Note: the PDK is modified. The flow below ran on IHP SG13G2 with a modified .lib file, in which the cells' delays, pin capacitances and power were randomly rescaled. The results are therefore not those of the original IHP SG13G2. The other PDK files (.lef, .gds, wire RC) are unchanged.

<file path="src/rtl/ctrl_pkg.sv">
// ctrl_pkg: shared types for the control-signal pipeline.
// Condition codes, per-stage control bundle, flag bit positions.
package ctrl_pkg;

  typedef enum logic [3:0] {
    EQ = 4'b0000,
    NE = 4'b0001,
    CS = 4'b0010,
    CC = 4'b0011,
    MI = 4'b0100,
    PL = 4'b0101,
    VS = 4'b0110,
    VC = 4'b0111,
    HI = 4'b1000,
    LS = 4'b1001,
    GE = 4'b1010,
    LT = 4'b1011,
    GT = 4'b1100,
    LE = 4'b1101,
    AL = 4'b1110,
    NV = 4'b1111
  } cond_e;

  typedef struct packed {
    logic       valid;
    logic       regwrite;
    logic       memwrite;
    logic       memtoreg;
    logic       pcsrc;
    logic       branch;
    logic [1:0] flagwrite;
    logic [3:0] cond;
  } ctrl_t;

  localparam int N = 3;
  localparam int Z = 2;
  localparam int C = 1;
  localparam int V = 0;

endpackage

</file>
<file path="src/rtl/ctrl_pipe_cond_eval.sv">
// cond_eval: ARM condition-code check against NZCV.
// Purely combinational; 1111 is treated as always.
module cond_eval
  import ctrl_pkg::*;
(
  input  logic [3:0] cond,
  input  logic [3:0] flags,
  output logic       pass
);

  logic n, z, c, v;

  assign n = flags[N];
  assign z = flags[Z];
  assign c = flags[C];
  assign v = flags[V];

  // Decode the condition field into a pass/fail predicate
  always_comb begin
    pass = 1'b1;
    unique case (cond_e'(cond))
      EQ:      pass = z;
      NE:      pass = ~z;
      CS:      pass = c;
      CC:      pass = ~c;
      MI:      pass = n;
      PL:      pass = ~n;
      VS:      pass = v;
      VC:      pass = ~v;
      HI:      pass = c & ~z;
      LS:      pass = ~c | z;
      GE:      pass = (n == v);
      LT:      pass = (n != v);
      GT:      pass = ~z & (n == v);
      LE:      pass = z | (n != v);
      default: pass = 1'b1;
    endcase
  end

endmodule

</file>
<file path="src/rtl/ctrl_pipe.sv">
// ctrl_pipe: carries decoded controls Decode..Writeback with
// stall/flush bubbles, NZCV tracking and condition squashing.
module ctrl_pipe
  import ctrl_pkg::*;
#(
  parameter int NSTAGES   = 4,
  parameter int PAYLOAD_W = 4
) (
  input  logic                             clk,
  input  logic                             reset,
  input  logic                             valid_d,
  input  logic                             regwrite_d,
  input  logic                             memwrite_d,
  input  logic                             memtoreg_d,
  input  logic                             branch_d,
  input  logic                             pcsrc_d,
  input  logic [1:0]                       flagwrite_d,
  input  logic [3:0]                       cond_d,
  input  logic [PAYLOAD_W-1:0]             payload_d,
  input  logic [3:0]                       alu_flags_e,
  input  logic [NSTAGES-2:0]               stall,
  input  logic [NSTAGES-2:0]               flush,
  output logic [NSTAGES-2:0]               valid_o,
  output logic [NSTAGES-2:0]               regwrite_o,
  output logic [NSTAGES-2:0]               memwrite_o,
  output logic [NSTAGES-2:0]               memtoreg_o,
  output logic [NSTAGES-2:0]               pcsrc_o,
  output logic [(NSTAGES-1)*PAYLOAD_W-1:0] payload_o,
  output logic                             condex_e,
  output logic                             branch_taken_e,
  output logic [3:0]                       flags_o
);

  localparam int S = NSTAGES - 1;

  logic [S-1:0]         hold;
  logic [S-1:0]         hold_prev;
  ctrl_t                dec;
  ctrl_t                st_q   [S];
  ctrl_t                st_d   [S];
  ctrl_t                src    [S];
  logic [PAYLOAD_W-1:0] pl_q   [S];
  logic [PAYLOAD_W-1:0] pl_d   [S];
  logic [PAYLOAD_W-1:0] pl_src [S];
  logic [3:0]           flags_q;
  logic [3:0]           flags_d;
  logic                 pass;
  logic                 flag_upd;
  logic                 unused_tail;

  assign dec = '{
    valid:     valid_d,
    regwrite:  regwrite_d,
    memwrite:  memwrite_d,
    memtoreg:  memtoreg_d,
    pcsrc:     pcsrc_d,
    branch:    branch_d,
    flagwrite: flagwrite_d,
    cond:      cond_d
  };

  for (genvar i = 0; i < S; i++) begin : g_hold
    assign hold[i] = |stall[S-1:i];
  end

  assign hold_prev = {hold[S-2:0], 1'b0};

  cond_eval u_cond (
    .cond  (st_q[0].cond),
    .flags (flags_q),
    .pass  (pass)
  );

  assign condex_e       = st_q[0].valid & pass;
  assign branch_taken_e = condex_e & st_q[0].branch;
  assign flags_o        = flags_q;

  // Per-register load source; Execute->Memory squashes failed writes
  always_comb begin
    src[0]    = dec;
    pl_src[0] = payload_d;
    for (int i = 1; i < S; i++) begin
      src[i]    = st_q[i-1];
      pl_src[i] = pl_q[i-1];
    end
    src[1].valid    = st_q[0].valid    & condex_e;
    src[1].regwrite = st_q[0].regwrite & condex_e;
    src[1].memwrite = st_q[0].memwrite & condex_e;
    src[1].pcsrc    = st_q[0].pcsrc    & condex_e;
  end

  // Flush beats hold; a held predecessor feeds a bubble forward
  always_comb begin
    for (int i = 0; i < S; i++) begin
      st_d[i] = src[i];
      pl_d[i] = pl_src[i];
      if (flush[i]) begin
        st_d[i] = '0;
        pl_d[i] = '0;
      end else if (hold[i]) begin
        st_d[i] = st_q[i];
        pl_d[i] = pl_q[i];
      end else if (hold_prev[i]) begin
        st_d[i] = '0;
        pl_d[i] = '0;
      end
    end
  end

  // Partial NZCV write only when the Execute instruction retires forward
  always_comb begin
    flag_upd = condex_e & ~hold[0];
    flags_d  = flags_q;
    if (flag_upd && st_q[0].flagwrite[1]) begin
      flags_d[N:Z] = alu_flags_e[N:Z];
    end
    if (flag_upd && st_q[0].flagwrite[0]) begin
      flags_d[C:V] = alu_flags_e[C:V];
    end
  end

  // Flag register
  always_ff @(posedge clk or negedge reset) begin
    if (!reset) flags_q <= '0;
    else        flags_q <= flags_d;
  end

  for (genvar i = 0; i < S; i++) begin : g_stage
    ctrl_t                q;
    logic [PAYLOAD_W-1:0] p;

    // Pipeline register i+1
    always_ff @(posedge clk or negedge reset) begin
      if (!reset) begin
        q <= '0;
        p <= '0;
      end else begin
        q <= st_d[i];
        p <= pl_d[i];
      end
    end

    assign st_q[i]       = q;
    assign pl_q[i]       = p;
    assign valid_o[i]    = q.valid;
    assign regwrite_o[i] = q.regwrite;
    assign memwrite_o[i] = q.memwrite;
    assign memtoreg_o[i] = q.memtoreg;
    assign pcsrc_o[i]    = q.pcsrc;
    assign payload_o[i*PAYLOAD_W +: PAYLOAD_W] = p;
  end

  assign unused_tail = ^{st_q[S-1].branch,
                         st_q[S-1].flagwrite,
                         st_q[S-1].cond};

endmodule

</file>
<file path="config.mk">
export PLATFORM = ihp-sg13g2
export DESIGN_NAME = ctrl_pipe
export DESIGN_NICKNAME = d
export VERILOG_FILES = /design/src/rtl/ctrl_pkg.sv /design/src/rtl/ctrl_pipe_cond_eval.sv /design/src/rtl/ctrl_pipe.sv
export SDC_FILE = /design/constraint.sdc
export NUM_CORES = 1
export LEC_CHECK = 0
export ABC_AREA = 0
export BUFFER_PORTS_ARGS = -buffer_cell sg13g2_buf_2
export CAP_MARGIN = 30
export CORE_MARGIN = 22
export CORE_UTILIZATION = 46
export CTS_CLUSTER_SIZE = 7
export DETAILED_ROUTE_END_ITERATION = 7
export LIB_FILES = /design/modified/sg13g2_stdcell_typ_1p20V_25C.lib
export PLACE_DENSITY_LB_ADDON = 0.3
export SLEW_MARGIN = 5
export SYNTH_ARGS = -nofsm -noshare
export SYNTH_HDL_FRONTEND = slang
export SYNTH_SLANG_ARGS = --single-unit
</file>
<file path="constraint.sdc">
create_clock -name clk -period 2.3 [get_ports clk]
set_input_delay 0.46 -clock clk [delete_from_list [all_inputs] [get_ports clk]]
set_output_delay 0.46 -clock clk [all_outputs]
set_load 0.02 [all_outputs]
</file>
<file path="ihp-sg13g2_excerpts/config.mk">
# Excerpt of ihp-sg13g2/config.mk
# A value set with ?= is a default, which the design's own settings replace.
export DONT_USE_CELLS += \
sg13g2_lgcp_1 \
sg13g2_sighold \
sg13g2_slgcp_1 \
sg13g2_dfrbp_2
export CORE_MARGIN ?= 17.5
export PLACE_DENSITY ?= 0.65
export MIN_ROUTING_LAYER    ?= Metal2
export MAX_ROUTING_LAYER    ?= Metal5
</file>
<file path="ihp-sg13g2_excerpts/tech.lef">
# Excerpt of ihp-sg13g2/lef/sg13g2_tech.lef
LAYER Metal1
  TYPE ROUTING ;
  DIRECTION HORIZONTAL ;
  PITCH 0.42 ;
  WIDTH 0.16 ;
END Metal1
LAYER Metal2
  TYPE ROUTING ;
  DIRECTION VERTICAL ;
  PITCH 0.48 ;
  WIDTH 0.20 ;
END Metal2
LAYER Metal3
  TYPE ROUTING ;
  DIRECTION HORIZONTAL ;
  PITCH 0.42 ;
  WIDTH 0.20 ;
END Metal3
LAYER Metal4
  TYPE ROUTING ;
  DIRECTION VERTICAL ;
  PITCH 0.48 ;
  WIDTH 0.20 ;
END Metal4
LAYER Metal5
  TYPE ROUTING ;
  DIRECTION HORIZONTAL ;
  PITCH 0.42 ;
  WIDTH 0.20 ;
END Metal5
# Excerpt of ihp-sg13g2/lef/sg13g2_stdcell.lef
SITE CoreSite
  CLASS CORE ;
  SIZE 0.48 BY 3.78 ;
END CoreSite
</file>
<file path="ihp-sg13g2_excerpts/setRC.tcl">
# Excerpt of ihp-sg13g2/setRC.tcl
# Resistance in kohm and capacitance in pF, per um of wire. Final timing uses extracted values instead.
set_layer_rc -layer Metal2 -resistance 2.53519E-03 -capacitance 1.69121E-04
set_layer_rc -layer Metal3 -resistance 1.54329E-03 -capacitance 1.82832E-04
set_layer_rc -layer Metal4 -resistance 6.31424E-04 -capacitance 1.66454E-04
set_layer_rc -layer Metal5 -resistance 6.84051E-04 -capacitance 8.57431E-05
set_wire_rc -signal -resistance 2.07259E-03 -capacitance 1.73072E-04
set_wire_rc -clock -resistance 2.48603E-03 -capacitance 1.44812E-04
</file>
<file path="ihp-sg13g2_excerpts/modified/cells.lib">
/* modified .lib: these are not the original PDK's values */
/* An excerpt, not the whole library; the values are the modified ones that the flow read. Cells:
   for some kinds of gate, the type with the most instances after synthesis of the first run. It
   also covers part of the worst setup path after synthesis of the first run. Some of that path's
   arcs have their delay table, with only the index points near the path's slews and loads. Of an
   arc's conditions, only those that set its delay on the path are kept. The other tables are
   samples, cut to their first index points. Other cells, attributes and tables are omitted. */
/* /design/modified/sg13g2_stdcell_typ_1p20V_25C.lib (modified) */
library (sg13g2_stdcell_typ_1p20V_25C) {
  delay_model : table_lookup;
  capacitive_load_unit (1,pf);
  leakage_power_unit : "1pW";
  time_unit : "1ns";
  voltage_unit : "1V";
  input_threshold_pct_fall : 50;
  input_threshold_pct_rise : 50;
  nom_voltage : 1.2;
  output_threshold_pct_fall : 50;
  output_threshold_pct_rise : 50;
  slew_lower_threshold_pct_fall : 20;
  slew_lower_threshold_pct_rise : 20;
  slew_upper_threshold_pct_fall : 80;
  slew_upper_threshold_pct_rise : 80;
  power_lut_template (POWER_7x7ds1) {
    variable_1 : input_transition_time;
    variable_2 : total_output_net_capacitance;
  }
  lu_table_template (TIMING_DELAY_7x7ds1) {
    variable_1 : input_net_transition;
    variable_2 : total_output_net_capacitance;
  }
  power_lut_template (passive_POWER_7x1ds1) {
    variable_1 : input_transition_time;
  }
  cell (sg13g2_a21o_1) {
    area : 12.7008;
    pin (X) {
      direction : "output";
      function : "((A1*A2)+B1)";
      timing () {
        related_pin : "A2";
        timing_sense : positive_unate;
        timing_type : combinational;
        when : "!B1";
        cell_rise (TIMING_DELAY_7x7ds1) {
          index_1 ("0.0966, 0.174, 0.3294, 0.6408");
          index_2 ("0.001, 0.0234");
          values ( \
            "0.180404, 0.289051", \
            "0.217522, 0.327844", \
            "0.273518, 0.386854", \
            "0.355075, 0.476281" \
          );
        }
      }
    }
    pin (A1) {
      direction : "input";
      capacitance : 0.00271758;
      rise_capacitance : 0.00270998;
      fall_capacitance : 0.00272519;
    }
    pin (A2) {
      direction : "input";
      capacitance : 0.00280734;
      rise_capacitance : 0.00285139;
      fall_capacitance : 0.00276328;
    }
    pin (B1) {
      direction : "input";
      capacitance : 0.00263163;
      rise_capacitance : 0.00269596;
      fall_capacitance : 0.00256731;
    }
  }
  cell (sg13g2_a21oi_1) {
    area : 9.072;
    cell_leakage_power : 157.978;
    pin (Y) {
      direction : "output";
      function : "!((A1*A2)+B1)";
      internal_power () {
        related_pin : "B1";
        rise_power (POWER_7x7ds1) {
          index_1 ("0.0186, 0.0966, 0.174");
          index_2 ("0.001, 0.0234");
          values ( \
            "0.00160949, 0.00193062", \
            "0.00156683, 0.00175201", \
            "0.00167735, 0.00169707" \
          );
        }
      }
    }
    pin (A1) {
      direction : "input";
      capacitance : 0.00301392;
      rise_capacitance : 0.00298592;
      fall_capacitance : 0.00304192;
    }
    pin (A2) {
      direction : "input";
      capacitance : 0.00304949;
      rise_capacitance : 0.00309582;
      fall_capacitance : 0.00300316;
    }
    pin (B1) {
      direction : "input";
      capacitance : 0.00287829;
      rise_capacitance : 0.0029488;
      fall_capacitance : 0.00280779;
    }
  }
  cell (sg13g2_and2_1) {
    area : 9.072;
    cell_leakage_power : 149.995;
    pin (X) {
      direction : "output";
      function : "(A*B)";
      timing () {
        related_pin : "B";
        timing_sense : positive_unate;
        timing_type : combinational;
        cell_fall (TIMING_DELAY_7x7ds1) {
          index_1 ("0.174, 0.3294, 0.6408");
          index_2 ("0.001, 0.0234");
          values ( \
            "0.149869, 0.223028", \
            "0.191223, 0.268694", \
            "0.247932, 0.333719" \
          );
        }
      }
    }
    pin (A) {
      direction : "input";
      capacitance : 0.00277139;
      rise_capacitance : 0.00277336;
      fall_capacitance : 0.00276941;
    }
    pin (B) {
      direction : "input";
      capacitance : 0.00276437;
      rise_capacitance : 0.00282256;
      fall_capacitance : 0.00270619;
    }
  }
  cell (sg13g2_buf_1) {
    area : 7.2576;
    cell_leakage_power : 173.198;
    pin (X) {
      direction : "output";
      function : "A";
      timing () {
        related_pin : "A";
        timing_sense : positive_unate;
        timing_type : combinational;
        cell_rise (TIMING_DELAY_7x7ds1) {
          index_1 ("0.0186, 0.0966, 0.174");
          index_2 ("0.001, 0.0234, 0.039");
          values ( \
            "0.0656052, 0.152216, 0.209736", \
            "0.109526, 0.196981, 0.254595", \
            "0.137, 0.225428, 0.282933" \
          );
        }
      }
    }
    pin (A) {
      direction : "input";
      capacitance : 0.00319138;
      rise_capacitance : 0.00323275;
      fall_capacitance : 0.00315001;
    }
  }
  cell (sg13g2_dfrbpq_1) {
    area : 48.9888;
    cell_leakage_power : 1005.72;
    pin (Q) {
      direction : "output";
      function : "IQ";
      timing () {
        related_pin : "CLK";
        timing_sense : non_unate;
        timing_type : rising_edge;
        cell_rise (TIMING_DELAY_7x7ds1) {
          index_1 ("0.0186, 0.0966, 0.174");
          index_2 ("0.001, 0.0234, 0.039");
          values ( \
            "0.286051, 0.405447, 0.484716", \
            "0.354806, 0.475255, 0.554735", \
            "0.40178, 0.522008, 0.601468" \
          );
        }
      }
    }
    pin (CLK) {
      direction : "input";
      capacitance : 0.0026035;
      rise_capacitance : 0.00279119;
      fall_capacitance : 0.00238453;
      internal_power () {
        rise_power (passive_POWER_7x1ds1) {
          index_1 ("0.0186, 0.0966");
          values ( \
            "0.0086165, 0.00831519" \
          );
        }
      }
    }
    pin (D) {
      direction : "input";
      capacitance : 0.00133444;
      rise_capacitance : 0.00132496;
      fall_capacitance : 0.00134394;
    }
    pin (RESET_B) {
      direction : "input";
      capacitance : 0.00478146;
      rise_capacitance : 0.00479079;
      fall_capacitance : 0.00477368;
    }
    ff (IQ,IQN) {
      clear : "RESET_B'";
      clocked_on : "CLK";
      next_state : "D";
    }
  }
  cell (sg13g2_inv_1) {
    area : 5.4432;
    cell_leakage_power : 73.7137;
    pin (Y) {
      direction : "output";
      function : "!(A)";
      timing () {
        related_pin : "A";
        timing_sense : negative_unate;
        timing_type : combinational;
        cell_rise (TIMING_DELAY_7x7ds1) {
          index_1 ("0.0186, 0.0966, 0.174");
          index_2 ("0.001, 0.0234, 0.039");
          values ( \
            "0.0226212, 0.0933866, 0.140951", \
            "0.0438167, 0.140117, 0.189576", \
            "0.0544052, 0.177133, 0.232361" \
          );
        }
      }
    }
    pin (A) {
      direction : "input";
      capacitance : 0.00401443;
      rise_capacitance : 0.00408688;
      fall_capacitance : 0.00394199;
    }
  }
  cell (sg13g2_mux2_1) {
    area : 18.144;
    cell_leakage_power : 342.411;
    pin (X) {
      direction : "output";
      function : "(!S*A0)+(S*A1)";
      timing () {
        related_pin : "A0";
        timing_sense : positive_unate;
        timing_type : combinational;
        cell_rise (TIMING_DELAY_7x7ds1) {
          index_1 ("0.0186, 0.0966");
          index_2 ("0.001, 0.0234");
          values ( \
            "0.152414, 0.288655", \
            "0.220927, 0.35781" \
          );
        }
      }
    }
    pin (A0) {
      direction : "input";
      capacitance : 0.00275274;
      rise_capacitance : 0.00279478;
      fall_capacitance : 0.0027107;
    }
    pin (A1) {
      direction : "input";
      capacitance : 0.00285576;
      rise_capacitance : 0.00289763;
      fall_capacitance : 0.0028139;
    }
    pin (S) {
      direction : "input";
      capacitance : 0.00499981;
      rise_capacitance : 0.00504562;
      fall_capacitance : 0.00495399;
    }
  }
  cell (sg13g2_nand2_1) {
    area : 7.2576;
    cell_leakage_power : 127.556;
    pin (Y) {
      direction : "output";
      function : "!(A*B)";
      timing () {
        related_pin : "A";
        timing_sense : negative_unate;
        timing_type : combinational;
        cell_rise (TIMING_DELAY_7x7ds1) {
          index_1 ("0.0186, 0.0966");
          index_2 ("0.001, 0.0234, 0.039");
          values ( \
            "0.0374847, 0.143319, 0.214658", \
            "0.0721142, 0.213696, 0.28758" \
          );
        }
      }
      internal_power () {
        related_pin : "B";
        rise_power (POWER_7x7ds1) {
          index_1 ("0.0186, 0.0966");
          index_2 ("0.001, 0.0234");
          values ( \
            "0.00180306, 0.00193944", \
            "0.00166205, 0.00181361" \
          );
        }
      }
    }
    pin (A) {
      direction : "input";
      capacitance : 0.00328996;
      rise_capacitance : 0.00333751;
      fall_capacitance : 0.00324241;
    }
    pin (B) {
      direction : "input";
      capacitance : 0.00339506;
      rise_capacitance : 0.00352947;
      fall_capacitance : 0.00326063;
    }
  }
  cell (sg13g2_nor2_1) {
    area : 7.2576;
    cell_leakage_power : 77.1189;
    pin (Y) {
      direction : "output";
      function : "!(A+B)";
    }
    pin (A) {
      direction : "input";
      capacitance : 0.00328393;
      rise_capacitance : 0.00325315;
      fall_capacitance : 0.00331471;
    }
    pin (B) {
      direction : "input";
      capacitance : 0.00315258;
      rise_capacitance : 0.00323219;
      fall_capacitance : 0.00307297;
    }
  }
  cell (sg13g2_nor4_1) {
    area : 10.8864;
    pin (Y) {
      direction : "output";
      function : "!(A+B+C+D)";
      timing () {
        related_pin : "A";
        timing_sense : negative_unate;
        timing_type : combinational;
        cell_rise (TIMING_DELAY_7x7ds1) {
          index_1 ("0.0966, 0.174");
          index_2 ("0.001, 0.0234, 0.039");
          values ( \
            "0.183509, 0.531275, 0.770257", \
            "0.205416, 0.556377, 0.795831" \
          );
        }
      }
    }
    pin (A) {
      direction : "input";
      capacitance : 0.00322569;
      rise_capacitance : 0.00318859;
      fall_capacitance : 0.00326278;
    }
    pin (B) {
      direction : "input";
      capacitance : 0.00324324;
      rise_capacitance : 0.00323338;
      fall_capacitance : 0.00325309;
    }
    pin (C) {
      direction : "input";
      capacitance : 0.00321012;
      rise_capacitance : 0.00322506;
      fall_capacitance : 0.00319516;
    }
    pin (D) {
      direction : "input";
      capacitance : 0.0030592;
      rise_capacitance : 0.00315842;
      fall_capacitance : 0.00295999;
    }
  }
  cell (sg13g2_o21ai_1) {
    area : 9.072;
    cell_leakage_power : 159.566;
    pin (Y) {
      direction : "output";
      function : "!((A1+A2)*B1)";
      timing () {
        related_pin : "A1";
        timing_sense : negative_unate;
        timing_type : combinational;
        cell_rise (TIMING_DELAY_7x7ds1) {
          index_1 ("0.0186, 0.0966");
          index_2 ("0.001, 0.0234, 0.039");
          values ( \
            "0.0761993, 0.254935, 0.377322", \
            "0.108697, 0.291876, 0.414586" \
          );
        }
      }
    }
    pin (A1) {
      direction : "input";
      capacitance : 0.00320297;
      rise_capacitance : 0.00329097;
      fall_capacitance : 0.00311497;
    }
    pin (A2) {
      direction : "input";
      capacitance : 0.00317357;
      rise_capacitance : 0.00335116;
      fall_capacitance : 0.00299598;
    }
    pin (B1) {
      direction : "input";
      capacitance : 0.00304915;
      rise_capacitance : 0.00313464;
      fall_capacitance : 0.00296366;
    }
  }
  cell (sg13g2_or3_1) {
    area : 12.7008;
    cell_leakage_power : 114.608;
    pin (X) {
      direction : "output";
      function : "(A+B+C)";
      timing () {
        related_pin : "A";
        timing_sense : positive_unate;
        timing_type : combinational;
        cell_rise (TIMING_DELAY_7x7ds1) {
          index_1 ("0.0186, 0.0966");
          index_2 ("0.001, 0.0234, 0.039");
          values ( \
            "0.125885, 0.257784, 0.343019", \
            "0.205612, 0.33828, 0.423437" \
          );
        }
      }
    }
    pin (A) {
      direction : "input";
      capacitance : 0.00339844;
      rise_capacitance : 0.0034123;
      fall_capacitance : 0.00338459;
    }
    pin (B) {
      direction : "input";
      capacitance : 0.0033112;
      rise_capacitance : 0.00335934;
      fall_capacitance : 0.00326305;
    }
    pin (C) {
      direction : "input";
      capacitance : 0.00314803;
      rise_capacitance : 0.0032742;
      fall_capacitance : 0.00302188;
    }
  }
  cell (sg13g2_xor2_1) {
    area : 14.5152;
    cell_leakage_power : 340.063;
    pin (X) {
      direction : "output";
      function : "(A^B)";
      timing () {
        related_pin : "B";
        timing_sense : positive_unate;
        timing_type : combinational;
        when : "!A";
        cell_rise (TIMING_DELAY_7x7ds1) {
          index_1 ("0.174, 0.3294");
          index_2 ("0.001, 0.0234");
          values ( \
            "0.166983, 0.338247", \
            "0.208164, 0.379849" \
          );
        }
      }
    }
    pin (A) {
      direction : "input";
      capacitance : 0.00683687;
      rise_capacitance : 0.00691824;
      fall_capacitance : 0.00675549;
    }
    pin (B) {
      direction : "input";
      capacitance : 0.00611138;
      rise_capacitance : 0.00620796;
      fall_capacitance : 0.0060148;
    }
  }
}
</file>
(results with the modified .lib)
The excerpt's cells in the synthesized netlist of the first run
instances and area
  cell type         count  area (um2)
  nand2_1           43     312.1
  dfrbpq_1          38     1,861.6
  a21oi_1           25     226.8
  nor2_1            14     101.6
  buf_1             10     72.6
  o21ai_1           7      63.5
  mux2_1            5      90.7
  inv_1             4      21.8
  nor4_1            3      32.7
  and2_1            3      27.2
  xor2_1            2      29.0
  a21o_1            2      25.4
  or3_1             1      12.7
  other types (10)  33     367.9
  all cells         190    3,245.5

Cell delays on the worst setup path before layout of the first run
OpenSTA, ideal clock, no wires.

start of the path
  path type = register to output
  clock arrival at the launching flip-flop = 0.0000 ns

arcs
  cell type  pins      edges         input transition (ns)  load capacitance (pF)  arc delay (ns)
  dfrbpq_1   CLK to Q  rise to rise  0.0000                 0.0355                 0.4504
  xor2_1     B to X    rise to rise  0.2776                 0.0125                 0.2824
  nor4_1     D to Y    rise to fall  0.1966                 0.0033                 0.1004
  nor4_1     A to Y    fall to rise  0.0970                 0.0090                 0.3082
  a21o_1     A2 to X   rise to rise  0.2786                 0.0031                 0.2657
  a21oi_1    A2 to Y   rise to fall  0.0518                 0.0227                 0.2312
  and2_1     B to X    fall to fall  0.2258                 0.0200                 0.2269

end of the path
  arrival time = 1.8653 ns
  data required time = 1.8400 ns
  setup slack = -0.0253 ns

(results with the modified .lib)
==> run summary, run 1 <==
FF+latch count, synth - 38
Unique cell type count in the Yosys netlist - 23
Largest family of logic cells by synthesized area - simple AND/OR/NAND/NOR gates
Least-Margin Pin Slew - 290.5 ps
Area occupied by multi-input gates - 1312 um2
Multiplexer area fraction after synthesis - 0.02795
Failing checks - negative setup slack
Post-synthesis xor/xnor area fraction - 0.008945
Max Freq - 0.4003 GHz
Slew HR - 0.8842
WS Path Type - reg -> out
DRC Markers - 0
Crit-path slowest cell - dfrbpq_2
Metal3 Wirelength - 3.369 mm
Hpwl dp - 5.777 mm
Ratio of cells with drive above 1 in the final layout - 0.2993
Tap Cells - 0
Inserted Clock Buffers - 9
CP Launch Type - register
# nets final - 312
Metal2 WL - 3.933 mm
Syn Std Cell Area - 3246 um2
Antenna-violating nets left - 0
CTS tree - done
Port Buf Inserts - 60
Largest net degree at the start of global routing - 9
Unrepaired setup endpoints after global routing - yes
Avg Cell Area, Syn - 17.08 um2
Final setup violating endpoints - 6
Arr. time, crit path - 2040 ps
Reg area - 1874 um2
Yosys top cell area share - 0.5736
Root buffer cell - buf_4
FILL cells - 382
I/O pin total - 61
Synth warn - 1
WP buf/inv - 3
CP delay by family, top - compound AO/OA/AOI/OAI gates
GRT Residual Overflow - 0
Status - complete, but fails checks
Area leader, netlist - dfrbpq_1
Crit-path cells - buf_1, buf_1, nor2_1, a22oi_1, a21o_1, and2_1, a21oi_2, and2_1, buf_2
Vias - 1685
Vias per inst - 5.933
Most frequent cells in the layout - 62 x buf_2, 42 x nand2_1, 34 x buf_1
Depth of the CTS H-tree - 3
Fin util - 0.5972
Die Y - 128 um
Clk sinks - 38
Worst endpoint required time - 1840 ps
Area after DPL - 3885 um2
Final Hold Vio Count - 0
# rows - 22
Post-synthesis compound-gate area fraction - 0.1385
Largest fanout on the critical path - 4
Drt first-iter violations - 46
Final Critical Period - 2498 ps
Post-Syn Nets - 218
Clk Latency, worst-skew pair - 330 ps
Commonest non-fill, non-tap cell in the layout - buf_2
Die ar. - 16380 um2
Vias in the first global route - 1777
Leak Pwr - 240.2 nW
Worst setup EP type - output port
Initial Utilization - 0.4673
Layout area overhead - 27.78%
Worst IR Drop VDD - 0.003098 V
Max-fanout violation count - 0
Initial antenna violation count - 0
Final worst setup slack - -197.8 ps
First-pass GRT wire length - 11.40 mm
DR WL/cell - 26.23 um
Core area - 6946 um2
Die width - 128 um
Final non-filler cell area - 4148 um2
Final cell count without fillers - 284
Placed instance count - 263
GRT Resource Usage Total - 0.06396
Routability cong. - 0.5523
Synth top area cells - dfrbpq_1 57%, nand2_1 9.6%, a21oi_1 7.0%
Register area share after synthesis - 0.5736
Worst-path clk slew - 60 ps
Final worst path period share - 1.086
Clock skew - 4.972 ps
Max Slew Vio Count - 0
# diodes - 0
Max_cap viols - 0
Simple-gate share of the synthesized area - 0.2191
WL Metal4 - 146 um
Gate Count Post-Synth - 190
Post-route setup TNS - -351.2 ps
Cell Pwr Density - 258.1 nW/um2
HP Class - in -> reg
Power Total - 1.071 mW
First drt pass iteration count - 4
WL final - 7.450 mm
Max Root-Sink Buffers - 2
Main synth FF type - dfrbpq_1
Critical Path Max Stage Delay - 360 ps
-- worst reg2reg max path: stages, from the launching register on --
cell and delay (ps):
dfrbpq_2 390, mux2_1 370, xor2_1 160, a22oi_1 200
buf_1 160, a21oi_1 190, o21ai_1 230, mux2_1 400
-- state kept, by name (all words and copies together), names as in the netlist --
name,flops
g_stage.q,7
regwrite_o,3
memtoreg_o,3
pcsrc_o,3
memwrite_o,3
g_stage.p,12
valid_o,3
flags_o,4
-- repair_timing --
item	CTS	global route
gates cloned	0	0
gates resized for setup	11	0
setup buffers	7	4
endpoints found under the setup margin	2	6
pin swaps	7	8
hold buffers	0	0
-- per-layer routing --
metal	up-vias	part of all wire	track usage
Metal2	779	0.53	0.1633
Metal4	0	0.020	0
Metal3	34	0.45	0.1005
Metal1	872	-	-
Metal5	-	0	0
-- cells by family after synthesis --
kind of cell,count (synthesis)
multiplexers,5
AND/OR/NAND/NOR,84
XOR/XNOR,2
flip-flops,38
buffers and inverters,15
AO/OA/AOI/OAI,46
-- power breakdown --
group	switching [mW]	internal (mW)
sequential	0.00633	0.703
clock	0.146	0.144
combinational	0.0438	0.0273
-- cells in the mapped netlist (2+ instances only) --
library cell and instances:
a21o_1 2, a21oi_1 25, a22oi_1 11, and2_1 3, and3_1 2, buf_1 10
dfrbpq_1 38, inv_1 4, mux2_1 5, nand2_1 43, nand2b_1 2, nand3b_1 9
nor2_1 14, nor2_2 2, nor2b_1 3, nor4_1 3, o21ai_1 7, xor2_1 2
-- layout make-up --
cell class,instances,share of cell area
sequential,38,0.4519
clock buffer,11,0.03500
timing repair buffer,94,0.1916
inverter,4,0.005249
multi-input combinational,137,0.3163
-- stage by stage --
stage / hold WS [ps] / worst slack [ps]
finish: 300.1 / -197.8
global route: 287.9 / -299.2
CTS: 288.6 / -180.0
detailed placement: 553.6 / 7.527
global placement: 543.9 / 60.56
floorplan: 507.5 / 1.329
-- path summary, 6_finish.rpt --
check	cells past startpoint	to	slack, ps	startpoint
min	2	pcsrc_o[2]$_DFFE_PN0P_	300	flush[2]
min reg2reg	2	regwrite_o[1]$_DFFE_PN0P_	590	regwrite_o[1]$_DFFE_PN0P_
max reg2reg	7	flags_o[2]$_DFFE_PN0P_	-20	g_stage[0].q[2]$_DFFE_PN0P_
max in group asynchronous	2	g_stage[1].p[0]$_DFFE_PN0P_	1340	reset
min in group asynchronous	1	valid_o[1]$_DFFE_PN0P_	520	reset
max	9	branch_taken_e	-200	g_stage[0].q[3]$_DFFE_PN0P_
(Power assumes the default switching activity.)
==> inputs of run 2 (changes only) <==
CORE_UTILIZATION = 55   (was 46)
clock period = 3.1 ns   (was 2.3 ns; I/O delays follow)
(results with the modified .lib)
==> run 2 against run 1 <==
Effect of this change: total power fell by 26%; flip-flop and latch count did not move; design area fell by 3.5%; worst hold slack improved by 180 ps; non-clock buffer count fell by 15; register-to-register slack improved by 680 ps; critical endpoint unchanged; the run now ends clean; wire length fell by 15%; via count fell by 11%; clock skew rose by 4.5 ps; largest power group unchanged; sequential power fell by 26%; combinational power fell by 31%.
==> run summary, run 2 (synthesis gave the netlist of run 1 again) <==
Ratio of cells with drive above 1 in the final layout - 0.2714 (-0.02792)
# nets final - 297 (-4.8%)
Final Critical Period - 2879 ps
Max Slew Vio Count - 0 (unchanged)
Drt first-iter violations - 68 (+48%)
# rows - 20 (-9.1%)
Root buffer cell - buf_4
Hold slack - 481.0 ps (+181.0 ps)
Hold Path Cell Cnt - 2 (unchanged)
Reg2reg start - g_stage[0].q[2]$_DFFE_PN0P_
# diodes - 0 (unchanged)
Final Hold Vio Count - 0 (unchanged)
HP Class - in -> reg
Depth of the CTS H-tree - 3 (unchanged)
Tap Cells - 0 (unchanged)
Final worst setup slack - 220.9 ps (+418.8 ps)
First-pass GRT wire length - 9.554 mm (-16%)
CP startpoint - g_stage[0].q[2]$_DFFE_PN0P_
Worst endpoint required time - 2480 ps (+640 ps)
Worst setup EP type - output port
First drt pass iteration count - 4 (unchanged)
Least-Margin Pin Slew - 314.1 ps (+23.64 ps)
Max-fanout violation count - 0 (unchanged)
Final worst path period share - 0.9287
R2R cell count - 7 (unchanged)
Worst IR Drop VDD - 0.002394 V (-23%)
Clk Latency, worst-skew pair - 330 ps (about the same)
Largest fanout on the critical path - 8 (+4)
Most flops, register - g_stage.p
Die Y - 120.8 um (-5.6%)
Inserted Clock Buffers - 9 (unchanged)
Post-route setup TNS - 0 ps (+351.2 ps)
Port Buf Inserts - 60 (unchanged)
Commonest non-fill, non-tap cell in the layout - buf_2
Max Root-Sink Buffers - 2 (unchanged)
Leak Pwr - 171.3 nW (-29%)
Antenna-violating nets left - 0 (unchanged)
Die width - 120.8 um (-5.6%)
Die ar. - 14600 um2 (-11%)
Hpwl dp - 5.109 mm (-12%)
Vias - 1502 (-11%)
Worst Hold Launch - flush[1]
Largest net degree at the start of global routing - 9 (unchanged)
Core area - 5770 um2 (-17%)
FILL cells - 281 (-26%)
CP Launch Type - register
WS Path Type - reg -> out
Clock skew - 9.508 ps (+4.536 ps)
Max_cap viols - 0 (unchanged)
Setup WS pre-CTS - 557.1 ps (+549.5 ps)
Vias per inst - 5.584 (-5.9%)
GRT Residual Overflow - 0 (unchanged)
Layout area overhead - 23.31%
Initial Utilization - 0.5626 (+0.09523)
I/O pin total - 61 (unchanged)
DRC Markers - 0 (unchanged)
Arr. time, crit path - 2260 ps (+220 ps)
Placed instance count - 258 (-1.9%)
Clk sinks - 38 (unchanged)
Final cell count without fillers - 269 (-5.3%)
GRT Resource Usage Total - 0.06184 (-0.002120)
Hold_buf cts - 0 (unchanged)
Status - finished, final reports clean
Most frequent cells in the layout - 60 x buf_2, 43 x nand2_1, 38 x dfrbpq_1
Initial antenna violation count - 0 (unchanged)
DR WL/cell - 23.59 um (-10%)
Worst-path clk slew - 60 ps (about the same)
CTS tree - done
Final setup violating endpoints - 0 (-6)
Unrepaired setup endpoints after global routing - no
Max reg flops - 12 (unchanged)
Slack of the worst reg-to-reg path - 660 ps (+680 ps)
Worst hold endpoint - g_stage[1].p[0]$_DFFE_PN0P_
Cell Pwr Density - 197.6 nW/um2 (-23%)
Vias in the first global route - 1521 (-14%)
Reg2reg end - flags_o[3]$_DFFE_PN0P_
Max Freq - 0.3473 GHz
WL final - 6.345 mm (-15%)
Routability cong. - 0.5508 (-0.27%)
Slew HR - 0.8747 (-0.009429)
run 2: metrics by stage:
stage / util / instance area (um2) / power, mW
CTS: 0.6918 / 3992 / 0.7966
detailed placement: 0.6667 / 3847 / 0.5821
global route: 0.6937 / 4003 / 0.8197
finish: 0.6937 / 4003 / 0.7909
global placement: 0.6667 / 3847 / 0.5812
floorplan: - / 3246 / 0.5527
run 2: report_power, final:
group | internal (mW) | switching (mW)
registers | 0.521 | 0.00427
clock network | 0.107 | 0.109
logic | 0.0193 | 0.0299
run 2: worst max path at each step:
stage / end / cells after the start
finish: branch_taken_e / 8
global route: branch_taken_e / 8
floorplan: branch_taken_e / 6
detailed placement: flags_o[3]$_DFFE_PN0P_ / 7
CTS: branch_taken_e / 8
global placement: branch_taken_e / 7
run 2: metal layers:
metal   track usage  routed length [um]  vias up
Metal1            -                   -      840
Metal2       0.1565                3358      643
Metal3      0.09832                2872       19
Metal4            0                 114        0
Metal5            0                   0        -
run 2: timing repair:
action                                  in CTS  in global routing
setup buffers                                0                  0
gates resized for setup                      0                  1
endpoints found under the setup margin       0                  1
run 2: final cells by class:
class                   instances  area (um2)  share of cell area
inverters                       4       21.77            0.005440
repair buffers                 79       682.2              0.1704
clock buffers                  11       145.2             0.03626
flip-flops and latches         38        1862              0.4651
multi-input cells             137        1292              0.3228
run 2: worst max-delay path: stages, from the launching register on:
cell and delay [ps]:
dfrbpq_1 360, buf_1 240, nand3b_1 260, nor4_1 260, nor4_2 140, a21o_1 220, a21oi_1 160, and2_1 150
buf_2 140
==> inputs of run 3 (changes only) <==
RECOVER_POWER = 100   (was unset)
(results with the modified .lib)
==> run 3 against run 2 <==
Effect of this change: die area unchanged; flip-flop and latch count unchanged; worst hold slack better by 1.4 ps; critical path depth unchanged; wire length down 0.66%; clock skew down 0.69 ps; worst setup slack hardly changed; cell count did not move; clock power about the same; critical path type unchanged; critical endpoint unchanged.
==> run summary, run 3 (synthesis gave the netlist of run 1 again) <==
WP buf/inv - 2 (unchanged)
Reg2reg end - flags_o[3]$_DFFE_PN0P_
Slack of the worst reg-to-reg path - 670 ps (about the same)
Max Slew Vio Count - 0 (unchanged)
# nets final - 297 (unchanged)
Routability cong. - 0.5508 (unchanged)
Ratio of cells with drive above 1 in the final layout - 0.1375 (-0.1338)
Least-Margin Pin Slew - 354.3 ps (+40.23 ps)
HP Class - in -> reg
Final setup violating endpoints - 0 (unchanged)
# diodes - 0 (unchanged)
Final non-filler cell area - 3934 um2 (-1.7%)
Worst Hold Launch - flush[1]
Hpwl dp - 5.109 mm (unchanged)
Largest net degree at the start of global routing - 9 (unchanged)
Critical Path Max Stage Delay - 360 ps (about the same)
First drt pass iteration count - 4 (unchanged)
WL final - 6.303 mm (-0.66%)
Fin util - 0.6818 (-0.01195)
Hold_buf cts - 0 (unchanged)
Core area - 5770 um2 (unchanged)
Final worst path period share - 0.9286 (about the same)
Die Y - 120.8 um (unchanged)
# rows - 20 (unchanged)
Final Critical Period - 2879 ps (-0.4880 ps)
CP Launch Type - register
WL Metal4 - 142 um (+25%)
Max-fanout violation count - 0 (unchanged)
Worst endpoint required time - 2480 ps (about the same)
CTS tree - done
I/O pin total - 61 (unchanged)
Most frequent cells in the layout - 55 x buf_1, 43 x nand2_1, 38 x dfrbpq_1
Arr. time, crit path - 2260 ps (about the same)
Final Hold Vio Count - 0 (unchanged)
Leak Pwr - 169.1 nW (-1.3%)
Max reg flops - 12 (unchanged)
WS Path Type - reg -> out
Commonest non-fill, non-tap cell in the layout - buf_1
Max_cap viols - 0 (unchanged)
Drt first-iter violations - 76 (+12%)
Slew HR - 0.8587 (-0.01605)
Vias per inst - 5.673 (+1.6%)
Crit-path cells - buf_1, nand3b_1, nor4_1, nor4_2, a21o_1, a21oi_1, and2_1, buf_2
CP delay by family, top - simple AND/OR/NAND/NOR gates
Die ar. - 14600 um2 (unchanged)
Die width - 120.8 um (unchanged)
Initial Utilization - 0.5626 (unchanged)
Crit-path slowest cell - dfrbpq_1
Reg2reg start - g_stage[0].q[2]$_DFFE_PN0P_
Tap Cells - 0 (unchanged)
Max Freq - 0.3474 GHz (about the same)
Clock skew - 8.819 ps (-0.6893 ps)
Area after DPL - 3847 um2 (unchanged)
Root buffer cell - buf_4
DR WL/cell - 23.43 um (-0.66%)
Worst IR Drop VDD - 0.002385 V (-0.39%)
Depth of the CTS H-tree - 3 (unchanged)
Hold Path Cell Cnt - 2 (unchanged)
DRC Markers - 0 (unchanged)
Worst hold endpoint - g_stage[1].p[0]$_DFFE_PN0P_
Largest fanout on the critical path - 8 (unchanged)
R2R cell count - 7 (unchanged)
Final worst setup slack - 221.4 ps (+0.4880 ps)
Initial antenna violation count - 0 (unchanged)
Post-route setup TNS - 0 ps (unchanged)
Clk Latency, worst-skew pair - 330 ps (about the same)
First-pass GRT wire length - 9.554 mm (unchanged)
Cell Pwr Density - 200.4 nW/um2 (+1.4%)
Vias in the first global route - 1521 (unchanged)
Vias - 1526 (+1.6%)
Unrepaired setup endpoints after global routing - no
Metal2 WL - 3.309 mm (-1.5%)
Worst-path clk slew - 60 ps (about the same)
FILL cells - 300 (+6.8%)
Setup WS pre-CTS - 557.1 ps (unchanged)
Status - finished, final reports clean
Antenna-violating nets left - 0 (unchanged)
Inserted Clock Buffers - 9 (unchanged)
Metal3 Wirelength - 2.850 mm (-0.77%)
Layout area overhead - 21.19%
Most flops, register - g_stage.p
Port Buf Inserts - 60 (unchanged)
Worst setup EP type - output port
Clk sinks - 38 (unchanged)
GRT Resource Usage Total - 0.06184 (unchanged)
GRT Residual Overflow - 0 (unchanged)
Max Root-Sink Buffers - 2 (unchanged)
==> run 3: repair_timing <==
action                     4_1_cts  5_1_grt
hold endpoints to repair         0        0
setup buffers                    0        0
setup endpoints to repair        0        1
gates resized for setup          0        1
==> run 3: where the power goes <==
part	switching (mW)	internal, mW	total (mW)
Clock	0.108	0.107	0.216
Sequential	0.00413	0.521	0.525
Combinational	0.0295	0.0182	0.0477
==> run 3: how the worst max path moves through the flow <==
stage / slack (ps) / cells after the start / from / to
after floorplan: 610 / 6 / flags_o[0]$_DFFE_PN0P_ / branch_taken_e
after global placement: 610 / 7 / flags_o[0]$_DFFE_PN0P_ / branch_taken_e
after detailed placement: 560 / 7 / stall[2] / flags_o[3]$_DFFE_PN0P_
after CTS: 220 / 8 / g_stage[0].q[2]$_DFFE_PN0P_ / branch_taken_e
after global routing: 10 / 8 / g_stage[0].q[2]$_DFFE_PN0P_ / branch_taken_e
final: 220 / 8 / g_stage[0].q[2]$_DFFE_PN0P_ / branch_taken_e
==> run 3: layer usage <==
| metal | global-route usage | share of wire | vias up |
|---|---|---|---|
| Metal3 | 0.09832 | 0.45 | 26 |
| Metal5 | 0 | 0 | - |
| Metal1 | - | - | 840 |
| Metal2 | 0.1565 | 0.52 | 660 |
| Metal4 | 0 | 0.023 | 0 |
==> run 3: cell type report <==
type                       count  area (um2)  share of cell area
clock buffer                  11       145.2             0.03690
inverter                       4       21.77            0.005535
multi-input combinational    137        1285              0.3266
sequential                    38        1862              0.4732
timing repair buffer          79       620.5              0.1577
==> run 3: per-stage QoR <==
step,hold slack [ps],total power [mW],cells
after global placement,549.7,0.5812,258
final,482.5,0.7882,269
after floorplan,507.5,0.5527,190
after global routing,467.0,0.8182,269
after detailed placement,543.3,0.5821,258
after CTS,466.8,0.7966,269
